This run uses the ASAP7 PDK with modified .lib files. The gates' delay, capacitance and power values were changed, so the results differ from those of the original ASAP7. The other PDK files (.lef, .gds, wire RC) are unchanged.

## config.mk

```make
export PLATFORM = asap7
export DESIGN_NAME = bcd_convert_7
export DESIGN_NICKNAME = d
export VERILOG_FILES = /design/src/rtl/bcd_pkg.sv /design/src/rtl/bcd_add3.sv /design/src/rtl/bcd_convert_7.sv
export SDC_FILE = /design/constraint.sdc
export NUM_CORES = 1
export LEC_CHECK = 0
export BC_NLDM_LIB_FILES = /design/modified/asap7sc7p5t_AO_RVT_FF_nldm_211120.lib /design/modified/asap7sc7p5t_INVBUF_RVT_FF_nldm_220122.lib /design/modified/asap7sc7p5t_OA_RVT_FF_nldm_211120.lib /design/modified/asap7sc7p5t_SIMPLE_RVT_FF_nldm_211120.lib /design/modified/asap7sc7p5t_SEQ_RVT_FF_nldm_220123.lib
export BUFFER_PORTS_ARGS = -buffer_cell BUFx2_ASAP7_75t_R
export CELL_PAD_IN_SITES_DETAIL_PLACEMENT = 1
export CELL_PAD_IN_SITES_GLOBAL_PLACEMENT = 2
export CORE_MARGIN = 1
export CORE_UTILIZATION = 41
export CORNER = BC
export DETAILED_ROUTE_END_ITERATION = 8
export PLACE_DENSITY_LB_ADDON = 0.1
export SLEW_MARGIN = 20
export SYNTH_ARGS = -nofsm -noshare
export SYNTH_HDL_FRONTEND = slang
export SYNTH_SLANG_ARGS = --single-unit
```

## constraint.sdc

```tcl
# times in ps, capacitances in fF
create_clock -name CLK -period 340 [get_ports CLK]
set_clock_uncertainty 20 [all_clocks]
set_input_delay 0 -clock CLK [delete_from_list [all_inputs] [get_ports CLK]]
set_output_delay 0 -clock CLK [all_outputs]
set_load 3 [all_outputs]
```

## src/rtl/bcd_pkg.sv

```systemverilog
// Shared types and default sizing for the binary-to-BCD converter.
// Holds the FSM state encoding and the default width/digit counts.
package bcd_pkg;

  typedef enum logic [1:0] {
    IDLE  = 2'd0,
    SHIFT = 2'd1,
    DONE  = 2'd2
  } state_t;

  localparam int WIDTH_DEFAULT  = 7;
  localparam int DIGITS_DEFAULT = 3;
  localparam int CNT_W_DEFAULT  = $clog2(WIDTH_DEFAULT);

endpackage

```

## src/rtl/bcd_add3.sv

```systemverilog
// Double-dabble correction for one BCD nibble: values 5..15 get +3 so the
// following left shift carries correctly into the next decimal digit.
module bcd_add3 (
  input  logic [3:0] i_nib,
  output logic [3:0] o_nib
);

  assign o_nib = (i_nib >= 4'd5) ? i_nib + 4'd3 : i_nib;

endmodule

```

## src/rtl/bcd_convert_7.sv

```systemverilog
// Sequential binary-to-BCD converter (shift-and-add-3, one bit per clock)
// with a start/busy/done handshake and a result register that only updates on completion.
module bcd_convert_7
  import bcd_pkg::*;
#(
  parameter int WIDTH  = WIDTH_DEFAULT,
  parameter int DIGITS = DIGITS_DEFAULT
) (
  input  logic                  CLK,
  input  logic                  RST,
  input  logic                  start,
  input  logic [WIDTH-1:0]      bin_in,
  output logic                  busy,
  output logic                  done,
  output logic [4*DIGITS-1:0]   bcd_out
);

  localparam int BCD_W = 4 * DIGITS;
  localparam int SR_W  = BCD_W + WIDTH;
  localparam int CNT_W = $clog2(WIDTH);

  state_t             r_state;
  logic [SR_W-1:0]    r_sr;
  logic [CNT_W-1:0]   r_cnt;
  logic               r_busy;
  logic               r_done;
  logic [BCD_W-1:0]   r_bcd;

  logic [SR_W-1:0]    w_adj;
  logic [SR_W-1:0]    w_shifted;

  // The binary part passes through untouched; only the BCD nibbles are corrected.
  assign w_adj[WIDTH-1:0] = r_sr[WIDTH-1:0];

  for (genvar g = 0; g < DIGITS; g++) begin : g_add3
    bcd_add3 u_add3 (
      .i_nib (r_sr [WIDTH + 4*g +: 4]),
      .o_nib (w_adj[WIDTH + 4*g +: 4])
    );
  end

  assign w_shifted = w_adj << 1;

  // NOTE: all state below uses non-blocking assignments so every register
  // samples the pre-edge values, regardless of statement order.
  always_ff @(posedge CLK) begin
    if (RST) begin
      r_state <= IDLE;
      r_sr    <= '0;
      r_cnt   <= '0;
      r_busy  <= 1'b0;
      r_done  <= 1'b0;
      r_bcd   <= '0;
    end else begin
      r_done <= 1'b0;
      case (r_state)
        IDLE, DONE: begin
          if (start) begin
            r_sr    <= {{BCD_W{1'b0}}, bin_in};
            r_cnt   <= '0;
            r_busy  <= 1'b1;
            r_state <= SHIFT;
          end else begin
            r_state <= IDLE;
          end
        end
        SHIFT: begin
          r_sr  <= w_shifted;
          r_cnt <= r_cnt + CNT_W'(1);
          // Last of WIDTH shifts: publish the finished digits in one step.
          if (r_cnt == CNT_W'(WIDTH - 1)) begin
            r_bcd   <= w_shifted[SR_W-1 -: BCD_W];
            r_done  <= 1'b1;
            r_busy  <= 1'b0;
            r_state <= DONE;
          end
        end
        default: begin
          r_busy  <= 1'b0;
          r_state <= IDLE;
        end
      endcase
    end
  end

  assign busy    = r_busy;
  assign done    = r_done;
  assign bcd_out = r_bcd;

endmodule

```

## asap7_excerpts/config.mk

```make
# Excerpt of asap7/config.mk
# The design's config.mk overrides what is set with ?=.
export DONT_USE_CELLS          = *x1p*_ASAP7* *xp*_ASAP7*
export DONT_USE_CELLS          += SDF* ICG*
export IO_PLACER_H             ?= M4
export IO_PLACER_V             ?= M5
export PLACE_DENSITY ?= 0.60
export MIN_ROUTING_LAYER       ?= M2
export MIN_CLK_ROUTING_LAYER   ?= M4
export MAX_ROUTING_LAYER       ?= M7
```

## asap7_excerpts/tech.lef

```lef
# Excerpt of asap7/lef/asap7_tech_1x_201209.lef
LAYER M1
  TYPE ROUTING ;
  DIRECTION VERTICAL ;
  PITCH 0.036 ;
  WIDTH 0.018 ;
END M1
LAYER M2
  TYPE ROUTING ;
  DIRECTION HORIZONTAL ;
  WIDTH 0.018 ;
  PITCH 0.045 0.036 ;
END M2
LAYER M3
  TYPE ROUTING ;
  DIRECTION VERTICAL ;
  PITCH 0.036 ;
  WIDTH 0.018 ;
END M3
LAYER M4
  TYPE ROUTING ;
  DIRECTION HORIZONTAL ;
  PITCH 0.048 ;
  WIDTH 0.024 ;
END M4
LAYER M5
  TYPE ROUTING ;
  DIRECTION VERTICAL ;
  PITCH 0.048 ;
  WIDTH 0.024 ;
END M5
LAYER M6
  TYPE ROUTING ;
  DIRECTION HORIZONTAL ;
  PITCH 0.064 ;
  WIDTH 0.032 ;
END M6
LAYER M7
  TYPE ROUTING ;
  DIRECTION VERTICAL ;
  PITCH 0.064 ;
  WIDTH 0.032 ;
  TYPE ROUTING ;
  DIRECTION VERTICAL ;
END M7
# Excerpt of asap7/lef/asap7sc7p5t_28_R_1x_220121a.lef
SITE asap7sc7p5t
  CLASS CORE ;
  SIZE 0.054 BY 0.270 ;
END asap7sc7p5t
```

## asap7_excerpts/setRC.tcl

```tcl
# Excerpt of asap7/setRC.tcl
# Resistance in kohm and capacitance in fF, per um of wire. Final timing uses extracted values instead.
set_layer_rc -layer M2 -resistance 4.62311E-02 -capacitance 1.84542E-01
set_layer_rc -layer M3 -resistance 3.63251E-02 -capacitance 1.53955E-01
set_layer_rc -layer M4 -resistance 2.03083E-02 -capacitance 1.89434E-01
set_layer_rc -layer M5 -resistance 1.93005E-02 -capacitance 1.71593E-01
set_layer_rc -layer M6 -resistance 1.18619E-02 -capacitance 1.76146E-01
set_layer_rc -layer M7 -resistance 1.25311E-02 -capacitance 1.47030E-01
set_wire_rc -signal -resistance 3.23151E-02 -capacitance 1.73323E-01
set_wire_rc -clock -resistance 5.13971E-02 -capacitance 1.44549E-01
```

## asap7_excerpts/modified/cells.lib

```liberty
/* Modified .lib (not the original ASAP7 values) */
/* Excerpt of the modified library that the flow read. Cells: for some kinds of gate, the type with
   the most total area after synthesis of run 1. Some cells of the worst setup path after layout of
   run 1 are included. Delay tables are given for some arcs of that path, cut to the rows and
   columns near its slews and loads. Further tables are examples, with their first few index points
   only. Units and nominal conditions, the same in each file, are given once. Everything else is
   left out. */
/* /design/modified/asap7sc7p5t_AO_RVT_FF_nldm_211120.lib (modified) */
library (asap7sc7p5t_AO_RVT_FF_nldm_211120) {
  delay_model : table_lookup;
  capacitive_load_unit (1,ff);
  leakage_power_unit : "1pW";
  time_unit : "1ps";
  voltage_unit : "1V";
  nom_voltage : 0.77;
  lu_table_template (delay_template_7x7_x1) {
    variable_1 : input_net_transition;
    variable_2 : total_output_net_capacitance;
  }
  cell (AO21x1_ASAP7_75t_R) {
    area : 0.08748;
    leakage_power () {
      value : 31.9859;
    }
    pin (Y) {
      direction : output;
      function : "(A1 * A2) + (B)";
      timing () {
        related_pin : "A1";
        timing_sense : positive_unate;
        timing_type : combinational;
        cell_rise (delay_template_7x7_x1) {
          index_1 ("20, 40");
          index_2 ("23.04, 46.08");
          values ( \
            "51.8554, 94.0499", \
            "53.4449, 95.6389" \
          );
        }
      }
    }
    pin (A1) {
      direction : input;
      capacitance : 0.496006;
    }
    pin (A2) {
      direction : input;
      capacitance : 0.507338;
    }
    pin (B) {
      direction : input;
      capacitance : 0.50757;
    }
  }
}
/* /design/modified/asap7sc7p5t_INVBUF_RVT_FF_nldm_220122.lib (modified) */
library (asap7sc7p5t_INVBUF_RVT_FF_nldm_211120) {
  lu_table_template (delay_template_7x7_x1) {
    variable_1 : input_net_transition;
    variable_2 : total_output_net_capacitance;
  }
  cell (BUFx12f_ASAP7_75t_R) {
    area : 0.26244;
    leakage_power () {
      value : 229.618;
    }
    pin (Y) {
      direction : output;
      function : "A";
    }
    pin (A) {
      direction : input;
      capacitance : 2.34158;
    }
  }
  cell (BUFx2_ASAP7_75t_R) {
    area : 0.0729;
    pin (Y) {
      direction : output;
      function : "A";
      timing () {
        related_pin : "A";
        timing_sense : positive_unate;
        timing_type : combinational;
        cell_fall (delay_template_7x7_x1) {
          index_1 ("5, 10");
          index_2 ("1.44, 2.88");
          values ( \
            "8.97472, 10.4557", \
            "10.0721, 11.5542" \
          );
        }
      }
    }
    pin (A) {
      direction : input;
      capacitance : 0.519338;
    }
  }
  cell (INVx1_ASAP7_75t_R) {
    area : 0.04374;
    leakage_power () {
      value : 17.9389;
    }
    pin (Y) {
      direction : output;
      function : "!A";
      timing () {
        related_pin : "A";
        timing_sense : negative_unate;
        timing_type : combinational;
        cell_rise (delay_template_7x7_x1) {
          index_1 ("10, 20");
          index_2 ("5.76, 11.52");
          values ( \
            "12.9202, 22.5725", \
            "15.1539, 24.7755" \
          );
        }
      }
    }
    pin (A) {
      direction : input;
      capacitance : 0.670042;
    }
  }
}
/* /design/modified/asap7sc7p5t_OA_RVT_FF_nldm_211120.lib (modified) */
library (asap7sc7p5t_OA_RVT_FF_nldm_211120) {
  lu_table_template (delay_template_7x7_x1) {
    variable_1 : input_net_transition;
    variable_2 : total_output_net_capacitance;
  }
  power_lut_template (power_template_7x7_x1) {
    variable_1 : input_transition_time;
    variable_2 : total_output_net_capacitance;
  }
  cell (OA21x2_ASAP7_75t_R) {
    area : 0.10206;
    leakage_power () {
      value : 82.8751;
    }
    pin (Y) {
      direction : output;
      function : "(A1 * B) + (A2 * B)";
      timing () {
        related_pin : "A2";
        timing_sense : positive_unate;
        timing_type : combinational;
        cell_fall (delay_template_7x7_x1) {
          index_1 ("20, 40");
          index_2 ("1.44, 2.88");
          values ( \
            "13.8371, 15.4268", \
            "16.8859, 18.5419" \
          );
        }
      }
      internal_power () {
        related_pin : "B";
        when : "(!A1 * A2)";
        rise_power (power_template_7x7_x1) {
          index_1 ("5, 10");
          index_2 ("1.44, 2.88, 5.76");
          values ( \
            "0.232155, 0.242899, 0.254871", \
            "0.225847, 0.235877, 0.248486" \
          );
        }
      }
    }
    pin (A1) {
      direction : input;
      capacitance : 0.630724;
    }
    pin (A2) {
      direction : input;
      capacitance : 0.66146;
    }
    pin (B) {
      direction : input;
      capacitance : 0.649047;
    }
  }
}
/* /design/modified/asap7sc7p5t_SIMPLE_RVT_FF_nldm_211120.lib (modified) */
library (asap7sc7p5t_SIMPLE_RVT_FF_nldm_250407) {
  lu_table_template (delay_template_7x7) {
    variable_1 : input_net_transition;
    variable_2 : total_output_net_capacitance;
  }
  power_lut_template (power_template_7x7) {
    variable_1 : input_transition_time;
    variable_2 : total_output_net_capacitance;
  }
  cell (AND2x2_ASAP7_75t_R) {
    area : 0.08748;
    cell_leakage_power : 36.5558;
    leakage_power () {
      value : 36.5558;
    }
    pin (Y) {
      direction : output;
      function : "(A * B)";
      timing () {
        related_pin : "A";
        timing_sense : positive_unate;
        timing_type : combinational;
        cell_rise (delay_template_7x7) {
          index_1 ("5, 10");
          index_2 ("1.44, 2.88");
          values ( \
            "8.79588, 10.302", \
            "9.38298, 10.8877" \
          );
        }
      }
    }
    pin (A) {
      direction : input;
      capacitance : 0.446766;
    }
    pin (B) {
      direction : input;
      capacitance : 0.455839;
    }
  }
  cell (NAND2x1_ASAP7_75t_R) {
    area : 0.08748;
    cell_leakage_power : 28.4789;
    leakage_power () {
      value : 28.4789;
    }
    pin (Y) {
      direction : output;
      function : "(!A) + (!B)";
      timing () {
        related_pin : "A";
        timing_sense : negative_unate;
        timing_type : combinational;
        cell_rise (delay_template_7x7) {
          index_1 ("5, 10");
          index_2 ("0.72, 1.44, 2.88");
          values ( \
            "5.58356, 7.02518, 9.8275", \
            "6.76367, 8.2139, 11.0353" \
          );
        }
      }
    }
    pin (A) {
      direction : input;
      capacitance : 0.949502;
    }
    pin (B) {
      direction : input;
      capacitance : 0.950884;
    }
  }
  cell (NOR2x1_ASAP7_75t_R) {
    area : 0.08748;
    cell_leakage_power : 32.111;
    leakage_power () {
      value : 32.111;
    }
    pin (Y) {
      direction : output;
      function : "(!A * !B)";
      timing () {
        related_pin : "B";
        timing_sense : negative_unate;
        timing_type : combinational;
        cell_fall (delay_template_7x7) {
          index_1 ("40, 80, 160, 320");
          index_2 ("0.72, 1.44");
          values ( \
            "11.005, 14.3717", \
            "14.025, 18.4545", \
            "18.0678, 23.9075", \
            "23.3034, 31.097" \
          );
        }
      }
      internal_power () {
        related_pin : "B";
        rise_power (power_template_7x7) {
          index_1 ("5, 10");
          index_2 ("0.72, 1.44, 2.88");
          values ( \
            "0.909132, 0.930142, 0.94704", \
            "0.885773, 0.903196, 0.926158" \
          );
        }
      }
    }
    pin (A) {
      direction : input;
      capacitance : 0.773502;
    }
    pin (B) {
      direction : input;
      capacitance : 0.783975;
    }
  }
  cell (OR3x1_ASAP7_75t_R) {
    area : 0.08748;
    cell_leakage_power : 50.9647;
    leakage_power () {
      value : 50.9647;
    }
    pin (Y) {
      direction : output;
      function : "(A) + (B) + (C)";
      timing () {
        related_pin : "A";
        timing_sense : positive_unate;
        timing_type : combinational;
        cell_rise (delay_template_7x7) {
          index_1 ("5, 10, 20");
          index_2 ("0.72, 1.44, 2.88");
          values ( \
            "5.69175, 6.87768, 9.10051", \
            "6.49355, 7.68098, 9.90808", \
            "7.58875, 8.79328, 11.0509" \
          );
        }
      }
    }
    pin (A) {
      direction : input;
      capacitance : 0.555641;
    }
    pin (B) {
      direction : input;
      capacitance : 0.521209;
    }
    pin (C) {
      direction : input;
      capacitance : 0.549328;
    }
  }
  cell (XNOR2x2_ASAP7_75t_R) {
    area : 0.16038;
    cell_leakage_power : 60.2024;
    leakage_power () {
      value : 60.2024;
    }
    pin (Y) {
      direction : output;
      function : "(A * B) + (!A * !B)";
      timing () {
        related_pin : "A";
        timing_sense : non_unate;
        timing_type : combinational;
        cell_rise (delay_template_7x7) {
          index_1 ("5, 10, 20");
          index_2 ("1.44, 2.88");
          values ( \
            "13.0632, 14.4917", \
            "13.7911, 15.223", \
            "15.0651, 16.4952" \
          );
        }
      }
    }
    pin (A) {
      direction : input;
      capacitance : 0.844147;
    }
    pin (B) {
      direction : input;
      capacitance : 0.791185;
    }
  }
}
/* /design/modified/asap7sc7p5t_SEQ_RVT_FF_nldm_220123.lib (modified) */
library (asap7sc7p5t_SEQ_RVT_FF_nldm_220123) {
  lu_table_template (delay_template_7x7) {
    variable_1 : input_net_transition;
    variable_2 : total_output_net_capacitance;
  }
  power_lut_template (passive_power_template_7x1) {
    variable_1 : input_transition_time;
  }
  cell (DFFHQNx1_ASAP7_75t_R) {
    area : 0.2916;
    leakage_power () {
      value : 70.8281;
    }
    pin (QN) {
      direction : output;
      function : "IQN";
      timing () {
        related_pin : "CLK";
        timing_sense : non_unate;
        timing_type : rising_edge;
        cell_fall (delay_template_7x7) {
          index_1 ("10, 20");
          index_2 ("2.88, 5.76");
          values ( \
            "25.857, 31.1724", \
            "27.4829, 32.8001" \
          );
        }
      }
    }
    pin (CLK) {
      direction : input;
      capacitance : 0.485469;
      internal_power () {
        when : "(!D * !QN)";
        fall_power (passive_power_template_7x1) {
          index_1 ("5, 10");
          values ( \
            "0.82483, 0.818172" \
          );
        }
      }
    }
    pin (D) {
      direction : input;
      capacitance : 0.577855;
    }
    ff (IQN,IQNN) {
      clocked_on : "CLK";
      next_state : "!D";
    }
  }
}
```

(results with the modified .lib)
# --- Cells and area after synthesis of run 1, for the excerpt's cell types ---
synth_cell_usage:
  columns: ["cell_type", "n", "area_um2"]
  rows:
  - ["DFFHQNx1", 38, 11.081]
  - ["OA21x2", 25, 2.552]
  - ["NOR2x1", 23, 2.012]
  - ["INVx1", 30, 1.312]
  - ["AND2x2", 14, 1.225]
  - ["AO21x1", 14, 1.225]
  - ["NAND2x1", 14, 1.225]
  - ["BUFx12f", 2, 0.525]
  - ["XNOR2x2", 3, 0.481]
  - ["OR3x1", 5, 0.437]
  - ["BUFx2", 5, 0.364]
  - ["types not in the excerpt (11)", 43, 4.782]
  - ["total", 216, 27.221]

# --- Slew, load and delay along the final worst setup path of run 1 ---
# Extracted parasitics: loads include the wires, and delays are computed at the effective capacitance, not at the whole load.
layout_path_start:
  path_type: "flip-flop to flip-flop"
  launch_clk_at_ps: 25.5
layout_path_arcs:
  columns: ["cell_type", "arc", "edges", "input_wire_delay_ps", "input_transition_ps", "load_fF", "cell_delay_ps"]
  rows:
  - ["DFFHQNx1", "CLK to QN", "rise to fall", 0.0, 17.9, 3.74, 28.6]
  - ["INVx1", "A to Y", "fall to rise", 0.1, 18.0, 5.94, 14.7]
  - ["AO21x1", "A1 to Y", "rise to rise", 0.6, 25.4, 23.16, 48.8]
  - ["NOR2x1", "B to Y", "rise to fall", 3.6, 106.3, 1.00, 17.2]
  - ["OA21x2", "A2 to Y", "fall to fall", 0.1, 22.0, 0.71, 13.3]
  - ["BUFx2", "A to Y", "fall to fall", 0.1, 4.9, 0.75, 8.2]
layout_path_end:
  t_arrival_ps: 160.8
  required_ps: 343.4
  setup_slack_ps: 182.5

(results with the modified .lib)
==> results.yml, run 1 <==
global_route:
  grt_pass1_wl_um: 871
  grt-ovfl-total: 0
  grt_max_degree: 33
  grt_pass1_vias: 1932
  grt_use_total_pct: 6.66
timing:
  min_period_ps: 157
  maxSlewHeadroom_pct: 66.2
  fin_setup_tns_ps: 0
  finalSetupViolCount: 0
  min_period_over_period_pct: 46.3
  tightest_slew_ps: 108
  rsz0062_at_grt: "false"
  max_freq_ghz: 6.35
  timing.final.hold_violations: 0
  finalMaxSlewViolations: 0
critical_path:
  critPathSlowestCell: "AO21x1"
  crit_start: "r_state[0]"
  crit_end: "r_sr[5]"
  worstSetupPathType: "flop to flop"
  reg2reg_depth: 5
  r2r_end: "r_sr[5]"
  cp-start-kind: "flop"
  cp.arrival_ps: 161
  crit_family: "compound AO/OA/AOI/OAI gates"
  r2r_slack_ps: 183
  crit_fanout: 22
  cp.depth: 5
  r2r-start: "r_state[0]"
  cp_num_buf_inv: 2
  crit_chain: "INVx1, AO21x1, NOR2x1, OA21x2, BUFx2"
  end_kind: "flop"
  cp.required_ps: 343
  critPathMaxStageDelay_ps: 49
status:
  outcome: "completed"
synth:
  synth_seq_cells: 38
  synth_flop_cell: "DFFHQNx1"
  async_reset_ff_share_pct: 0
  yosysMostFrequentCell: "DFFHQNx1"
  synth_area_sq_um: 27.2
  netlist_instances: 216
  synth_common_cells: "38 x DFFHQNx1, 30 x INVx1, 25 x OA21x2"
  yosysUniqueCellTypes: 22
  avgSynthCellArea_sq_um: 0.126
  synthTopCellsByArea: "DFFHQNx1 41%, OA21x2 9.4%, NOR2x1 7.4%"
  synth_warnings: 1
  syn-num-nets: 226
  synth.top_cell.area_share_pct: 40.7
  yosysSeqAreaShare_pct: 40.7
  yosys.area.top_type: "DFFHQNx1"
floorplanning:
  coreArea_sq_um: 63.4
  rows: 29
  io_pins: 24
  die_area_sq_um: 103
  die_w_um: 10.1
  die_h_um: 10.1
  start_util_pct: 42.9
final_layout:
  final_area_sq_um: 32.7
  fin_nets: 285
  stdcell_count: 334
  antennaDiodeCount: 0
  syn_to_final_growth_pct: 20.2
  drive_above_1_share_pct: 44.2
route:
  dr.pass1.iters: 3
  drt_iter0_drc: 31
  drc: 0
  drt-wirelength-per-cell_um: 1.54
  wl_um: 513
  detail-route-antenna-nets: 0
  viasPerCell: 5.73
  num_vias: 1913
placed_design:
  gp_congestion: 0.486
  dpl_cell_area_sq_um: 29.3
  place_inst: 287
  post-dp-hpwl_um: 330
  portBuffers: 23
power_and_ir_drop:
  total_leakage_power_nw: 9.92
  swShare_pct: 23.4
  p_switching_uw: 77.4
  intPower_uw: 254
  p_per_area_nw_per_um2: 10100
  pwr-share-clk_pct: 26.1
  combPwrFrac_pct: 14.1
  seq_power_share_pct: 59.8
  power_uw: 331
  peakVddDrop_mv: 2.09
clock_tree:
  clkLatencyLatePin_ps: 25
  cts_num_sinks: 38
  root_buffer: "BUFx2"
  cts_tree: "built"
  clk_pin_slew_ps: 18
  numCtsBuffers: 5
  htreeDepth: 2
  clockBufferDepth: 2
job:
  drv_cap: 0
min_path:
  min_path_type: "input pin to flop"
==> sequential cells by signal (all words and copies together) (netlist names) <==
| register | count |
|---|---|
| r_state | 2 |
| bcd_out | 12 |
| done | 1 |
| r_cnt | 3 |
| r_sr | 19 |
| busy | 1 |
==> power by group through the flow <==
stage / Combinational [mW] / Sequential [mW] / Clock (mW)
CTS: 0.0465 / 0.198 / 0.0881
detailed placement: 0.0323 / 0.205 / 0
global placement: 0.0319 / 0.205 / 0
finish: 0.0467 / 0.198 / 0.0867
floorplan: 0.0284 / 0.204 / 0
global route: 0.0489 / 0.198 / 0.0926
==> layout make-up <==
| type | count | area [sq um] |
|---|---|---|
| timing repair buffer | 62 | 4.52 |
| fill | 469 | 30.7 |
| tap | 58 | 1.69 |
| sequential | 38 | 11.1 |
| inverter | 31 | 1.37 |
| clock inverter | 3 | 0.190 |
| clock buffer | 5 | 0.365 |
| multi-input combinational | 137 | 13.5 |
==> cell usage in the layout, fill, tap and decap left out, drive strengths merged <==
cell type	count
DFFHQN	38
BUF	67
INV	34
AND3	10
OR2	4
AO21	14
OR3	5
NOR2	24
AO32	6
NAND2	14
OA21	25
OR5	1
OAI22	6
AND2	14
OA211	4
XNOR2	3
AOI21	7
==> how the worst min path moves through the flow <==
| stage | depth (start not counted) | from | endpoint |
|---|---|---|---|
| 2_1_floorplan | 2 | RST | bcd_out[10] |
| 4_1_cts | 7 | bin_in[0] | r_sr[0] |
| 3_3_place_gp | 2 | RST | bcd_out[2] |
| 3_5_place_dp | 2 | RST | bcd_out[2] |
| 6_report | 7 | bin_in[0] | r_sr[0] |
| 5_1_grt | 7 | bin_in[0] | r_sr[0] |
==> logic make-up after synthesis <==
group | count (synthesis) | synth area share, %
compound gates | 62 | 24.4
simple gates | 72 | 23.5
flops | 38 | 40.7
buf+inv | 41 | 9.69
xor+xnor | 3 | 1.77
==> worst reg2reg max path, stage by stage, from the launching register on <==
cell and delay, ps:
DFFHQNx1 29, INVx1 15, AO21x1 49, NOR2x1 21, OA21x2 13, BUFx2 8
==> metal layers <==
metal  vias up  routed length (um)  GRT usage, %
M1         826                   -             -
M2        1006                 218          14.2
M3          65                 248          13.7
M4          16                  37          2.27
M5           0                  10          2.16
M6           0                   0             0
M7           -                   0             0
==> per-stage QoR <==
| step | util (%) | worst slack (ps) | hold WS [ps] |
|---|---|---|---|
| 4_1_cts | 51.6 | 184 | 0.290 |
| 5_1_grt | 51.6 | 178 | 0.995 |
| 3_5_place_dp | 46.2 | 192 | -7.39 |
| 2_1_floorplan | - | 224 | -10.5 |
| 3_3_place_gp | 46.2 | 194 | -7.74 |
| 6_report | 51.6 | 183 | 1.46 |
==> repair_timing <==
item / 4_1_cts / 5_1_grt
setup buffers: 0 / 0
gates resized for setup: 0 / 0
hold buffers: 39 / 0
endpoints found under the hold margin: 16 / 0
Power figures use the tool's default switching activity.
==> run 2: changes to the inputs <==
Settings changed: CORE_UTILIZATION 41 to 34.
Clock period 340 ps to 138 ps, I/O delays scaled along.
(results with the modified .lib)
==> run 2 against run 1 <==
- total power grew to 2.6 times the previous value
- routed wire length grew 1.4%
- critical endpoint is now r_sr[6]
- hold slack improved by 1.2 ps
- worst setup slack got worse by 170 ps
- largest power group unchanged
- maximum frequency rose by 24%
- highest routed layer unchanged
==> results.yml, run 2 (synthesis results as in run 1) <==
power_and_ir_drop:
  p_per_area_nw_per_um2: 25200
  swShare_pct: 21.9
  p_switching_uw: 186
  peakVddDrop_mv: 5.65
  pwr-share-clk_pct: 28.2
  intPower_uw: 662
  power_uw: 848
  combPwrFrac_pct: 14.2
  total_leakage_power_nw: 10.3
  seq_power_share_pct: 57.6
timing:
  max_freq_ghz: 7.85
  min_period_over_period_pct: 92.3
  tightest_slew_ps: 62.2
  finalSetupViolCount: 0
  timing.final.hold_violations: 0
  fin_setup_tns_ps: 0
  rsz0062_at_grt: "false"
  maxSlewHeadroom_pct: 80.6
  finalMaxSlewViolations: 0
  min_period_ps: 127
floorplanning:
  die_h_um: 10.9
  start_util_pct: 35.4
  io_pins: 24
  die_area_sq_um: 120
  coreArea_sq_um: 77.0
  die_w_um: 10.9
  rows: 32
placed_design:
  dpl_cell_area_sq_um: 30.2
  place_inst: 300
  gp_congestion: 0.536
  portBuffers: 23
  post-dp-hpwl_um: 363
critical_path:
  crit_fanout: 17
  critPathMaxStageDelay_ps: 29
  cp_num_buf_inv: 3
  critPathSlowestCell: "DFFHQNx1"
  crit_family: "buffers and inverters"
  end_kind: "flop"
  crit_chain: "INVx1, AO21x1, BUFx3, NOR2x1, OA21x2, BUFx2"
  r2r-start: "r_state[0]"
  crit_start: "r_state[0]"
  cp.required_ps: 138
  worstSetupPathType: "flop to flop"
  cp-start-kind: "flop"
  cp.arrival_ps: 128
status:
  outcome: "completed"
final_layout:
  final_cell_mix: "69 x BUFx2, 38 x DFFHQNx1, 30 x INVx1"
  syn_to_final_growth_pct: 23.8
  final_area_sq_um: 33.7
  fin_util_pct: 43.8
  multiInputGateArea_sq_um: 13.5
  largest_register_ffs: 19
  drive_above_1_share_pct: 45.8
  ff_latch_area_sq_um: 11.1
  layout_commonest_cell: "BUFx2"
  fin_nets: 293
  largest_register: "r_sr"
  fillers: 539
  antennaDiodeCount: 0
  stdcell_count: 348
clock_tree:
  clockBufferDepth: 2
  cts_num_sinks: 38
  clk_pin_slew_ps: 16
  post-cts-setup-buffers: 0
  htreeDepth: 2
  root_buffer: "BUFx2"
  numCtsBuffers: 5
  cts_tree: "built"
  clkLatencyLatePin_ps: 25
global_route:
  grt_pass1_vias: 2024
  grt_pass1_wl_um: 892
  grt-ovfl-total: 0
  grt_use_total_pct: 5.65
  grt_max_degree: 18
route:
  dr.pass1.iters: 2
  drt-wirelength-per-cell_um: 1.49
  drt_iter0_drc: 19
  wl_um: 520
  detail-route-antenna-nets: 0
  num_vias: 1926
  viasPerCell: 5.53
  drc: 0
min_path:
  min_path_type: "input pin to flop"
  min_from: "RST"
job:
  drv_cap: 0
[run 2: changes by cell type in the layout (fill, tap and decap cells not counted), sizes merged]
cell,change
INV,-2
BUF,+10
[run 2: worst register-to-register path: cells and delay by family, from the launching register on]
| family | cells | stage delay (ps) |
|---|---|---|
| buffers and inverters | 3 | 37 |
| and+or+nand+nor | 1 | 12 |
| DFF | 1 | 29 |
| AOI/OAI and AO/OA | 2 | 25 |
[run 2: cell type report]
class	count	area share, %
multi-input cells	137	40.1
flip-flops and latches	38	32.9
repair buffers	70	15.6
well taps	64	5.54
inverters	31	4.07
clock buffers	7	1.64
clock inverters	1	0.173
[run 2: power by group through the flow]
stage	combinational [mW]	sequential [mW]	clock, mW
4_1_cts	0.121	0.488	0.244
5_1_grt	0.126	0.488	0.256
3_3_place_gp	0.0858	0.505	0
6_report	0.121	0.488	0.239
2_1_floorplan	0.0699	0.504	0
3_5_place_dp	0.0861	0.505	0
[run 2: repair_timing]
item / 4_1_cts / 5_1_grt
gates resized for setup: 0 / 0
hold buffers: 40 / 0
hold endpoints to repair: 18 / 0
[run 2: per-layer routing]
| metal | vias up | part of all wire, % | routed length (um) | GRT usage (%) |
|---|---|---|---|---|
| M7 | - | 0 | 0 | 0 |
| M1 | 842 | - | - | - |
| M6 | 0 | 0 | 0 | 0 |
| M2 | 1034 | 43 | 223 | 12.2 |
| M3 | 41 | 50 | 262 | 11.9 |
| M4 | 9 | 4.6 | 24 | 1.93 |
| M5 | 0 | 1.7 | 9 | 1.38 |
[run 2: path summary, 6_finish.rpt]
path | to | slack, ps | depth (start not counted)
max | r_sr[6] | 11 | 6
max reg2reg | r_sr[6] | 11 | 6
min | bcd_out[10] | 3 | 7
min reg2reg | bcd_out[7] | 6 | 2
[run 2: metrics by stage]
stage                     hold slack [ps]  setup WS, ps
final                                2.64          10.6
after detailed placement            -7.13          15.4
after CTS                            2.01          9.51
after global placement              -7.38          16.6
after global routing                 1.77          4.75
after floorplan                     -10.5          21.7
==> run 3: changes to the inputs <==
Settings changed: CORE_UTILIZATION 34 to 35, CTS_BUF_LIST from default to BUFx4_ASAP7_75t_R BUFx8_ASAP7_75t_R.
(results with the modified .lib)
==> run 3 against run 2 <==
- first-iteration DRC count increased by 89%
- routed wire length did not move
- hold slack worse by 1.3 ps
- sequential cell count is the same
- worst setup slack got worse by 1.0 ps
- non-clock buffer count rose by 1
- global-route usage up 0.41 points
- sequential share of layout area shrank 0.34 points
- cell area rose by 1.0%
- utilization increased by 1.3 points
- final cell count increased by 0.29%
- critical endpoint unchanged
- largest cell class unchanged
- largest power group unchanged
==> results.yml, run 3 (synthesis results as in run 1) <==
timing:
  maxSlewHeadroom_pct: 80.0
  finalMaxSlewViolations: 0
  tightest_slew_ps: 63.8
  fin_setup_tns_ps: 0
  min_period_over_period_pct: 93.1
  min_period_ps: 128
  whs_ps: 1.30
  finalSetupViolCount: 0
  max_freq_ghz: 7.79
  rsz0062_at_grt: "false"
  timing.final.hold_violations: 0
clock_tree:
  post-cts-setup-buffers: 0
  cts.repair.resized: 0
  holdBufCountCts: 42
  clockBufferDepth: 2
  root_buffer: "BUFx4"
  clk_pin_slew_ps: 11
  numCtsBuffers: 5
  cts_num_sinks: 38
  clkLatencyLatePin_ps: 27
  htreeDepth: 2
  cts_tree: "built"
floorplanning:
  die_area_sq_um: 117
  rows: 32
  start_util_pct: 36.0
  die_w_um: 10.8
  coreArea_sq_um: 75.6
  die_h_um: 10.8
  io_pins: 24
route:
  drc: 0
  detail-route-antenna-nets: 0
  dr_wl_m4_um: 35
  viasPerCell: 5.61
  num_vias: 1957
  wl_m3_um: 252
  drt_iter0_drc: 36
  wl_um: 520
  drt-wirelength-per-cell_um: 1.49
  wl_m2_um: 221
  dr.pass1.iters: 2
final_layout:
  antennaDiodeCount: 0
  largest_register: "r_sr"
  final_cell_mix: "65 x BUFx2, 38 x DFFHQNx1, 30 x INVx1"
  largest_register_ffs: 19
  final_area_sq_um: 34.0
  fin_nets: 294
  layout_commonest_cell: "BUFx2"
  syn_to_final_growth_pct: 25.1
  ff_latch_area_sq_um: 11.1
  fillers: 535
  multiInputGateArea_sq_um: 13.5
  stdcell_count: 349
  fin_util_pct: 45.0
  drive_above_1_share_pct: 46.0
status:
  outcome: "completed"
critical_path:
  reg2reg_depth: 6
  crit_fanout: 9
  worstSetupPathType: "flop to flop"
  end_kind: "flop"
  crit_start: "r_state[0]"
  cp.arrival_ps: 131
  cp-start-kind: "flop"
  r2r_end: "r_sr[6]"
  r2r_slack_ps: 10
  cp.required_ps: 141
  r2r-start: "r_state[0]"
placed_design:
  place_inst: 299
  gp_congestion: 0.512
  dpl_cell_area_sq_um: 30.1
  portBuffers: 23
  post-dp-hpwl_um: 338
min_path:
  min_path_type: "input pin to flop"
  hold_depth: 7
  worstHoldEndpoint: "r_sr[3]"
  min_from: "bin_in[3]"
power_and_ir_drop:
  p_per_area_nw_per_um2: 27600
  total_leakage_power_nw: 10.4
  peakVddDrop_mv: 4.70
global_route:
  grt_max_degree: 26
  grt_pass1_wl_um: 894
  grt_use_total_pct: 6.07
  grt_pass1_vias: 2050
  grt-ovfl-total: 0
job:
  drv_cap: 0
[run 3: worst max-delay path, cell delays in order (launching register included)]
cell and delay, ps:
DFFHQNx1 28, INVx1 13, AO21x1 22, BUFx3 14
NOR2x1 8, OA21x2 10, BUFx2 8
[run 3: per-stage QoR]
step / total power [mW] / setup WS [ps]
after CTS: 0.944 / 11.0
after global routing: 0.962 / 4.91
after detailed placement: 0.593 / 13.7
after global placement: 0.593 / 15.8
final: 0.938 / 9.57
after floorplan: 0.574 / 21.7
[run 3: cell type report]
| class | count | area share, % |
|---|---|---|
| clock inverter | 1 | 0.171 |
| tap | 64 | 5.48 |
| sequential | 38 | 32.5 |
| clock buffer | 7 | 2.31 |
| inverter | 31 | 4.03 |
| timing repair buffer | 71 | 15.8 |
| multi-input combinational | 137 | 39.7 |
[run 3: layer usage]
metal  vias to the layer above  track usage (%)  share of wire [%]
M3                          50             12.5                 48
M2                        1051             12.8                 43
M6                           0                0                  0
M7                           -                0                  0
M1                         844                -                  -
M4                          12             2.35                6.7
M5                           0             1.67                2.3
[run 3: worst max-delay path by stage]
stage,end,cells after the start
2_1_floorplan,bcd_out[2],7
3_3_place_gp,r_sr[17],5
3_5_place_dp,r_sr[17],5
4_1_cts,r_sr[6],6
5_1_grt,r_sr[6],6
6_report,r_sr[6],6
[run 3: power by group]
group	total [mW]	leakage, nW	internal [mW]	switching, mW
logic	0.125	7.23	0.0764	0.0481
registers	0.491	2.93	0.484	0.00692
clock network	0.323	0.286	0.191	0.132
total	0.938	10.4	0.751	0.187
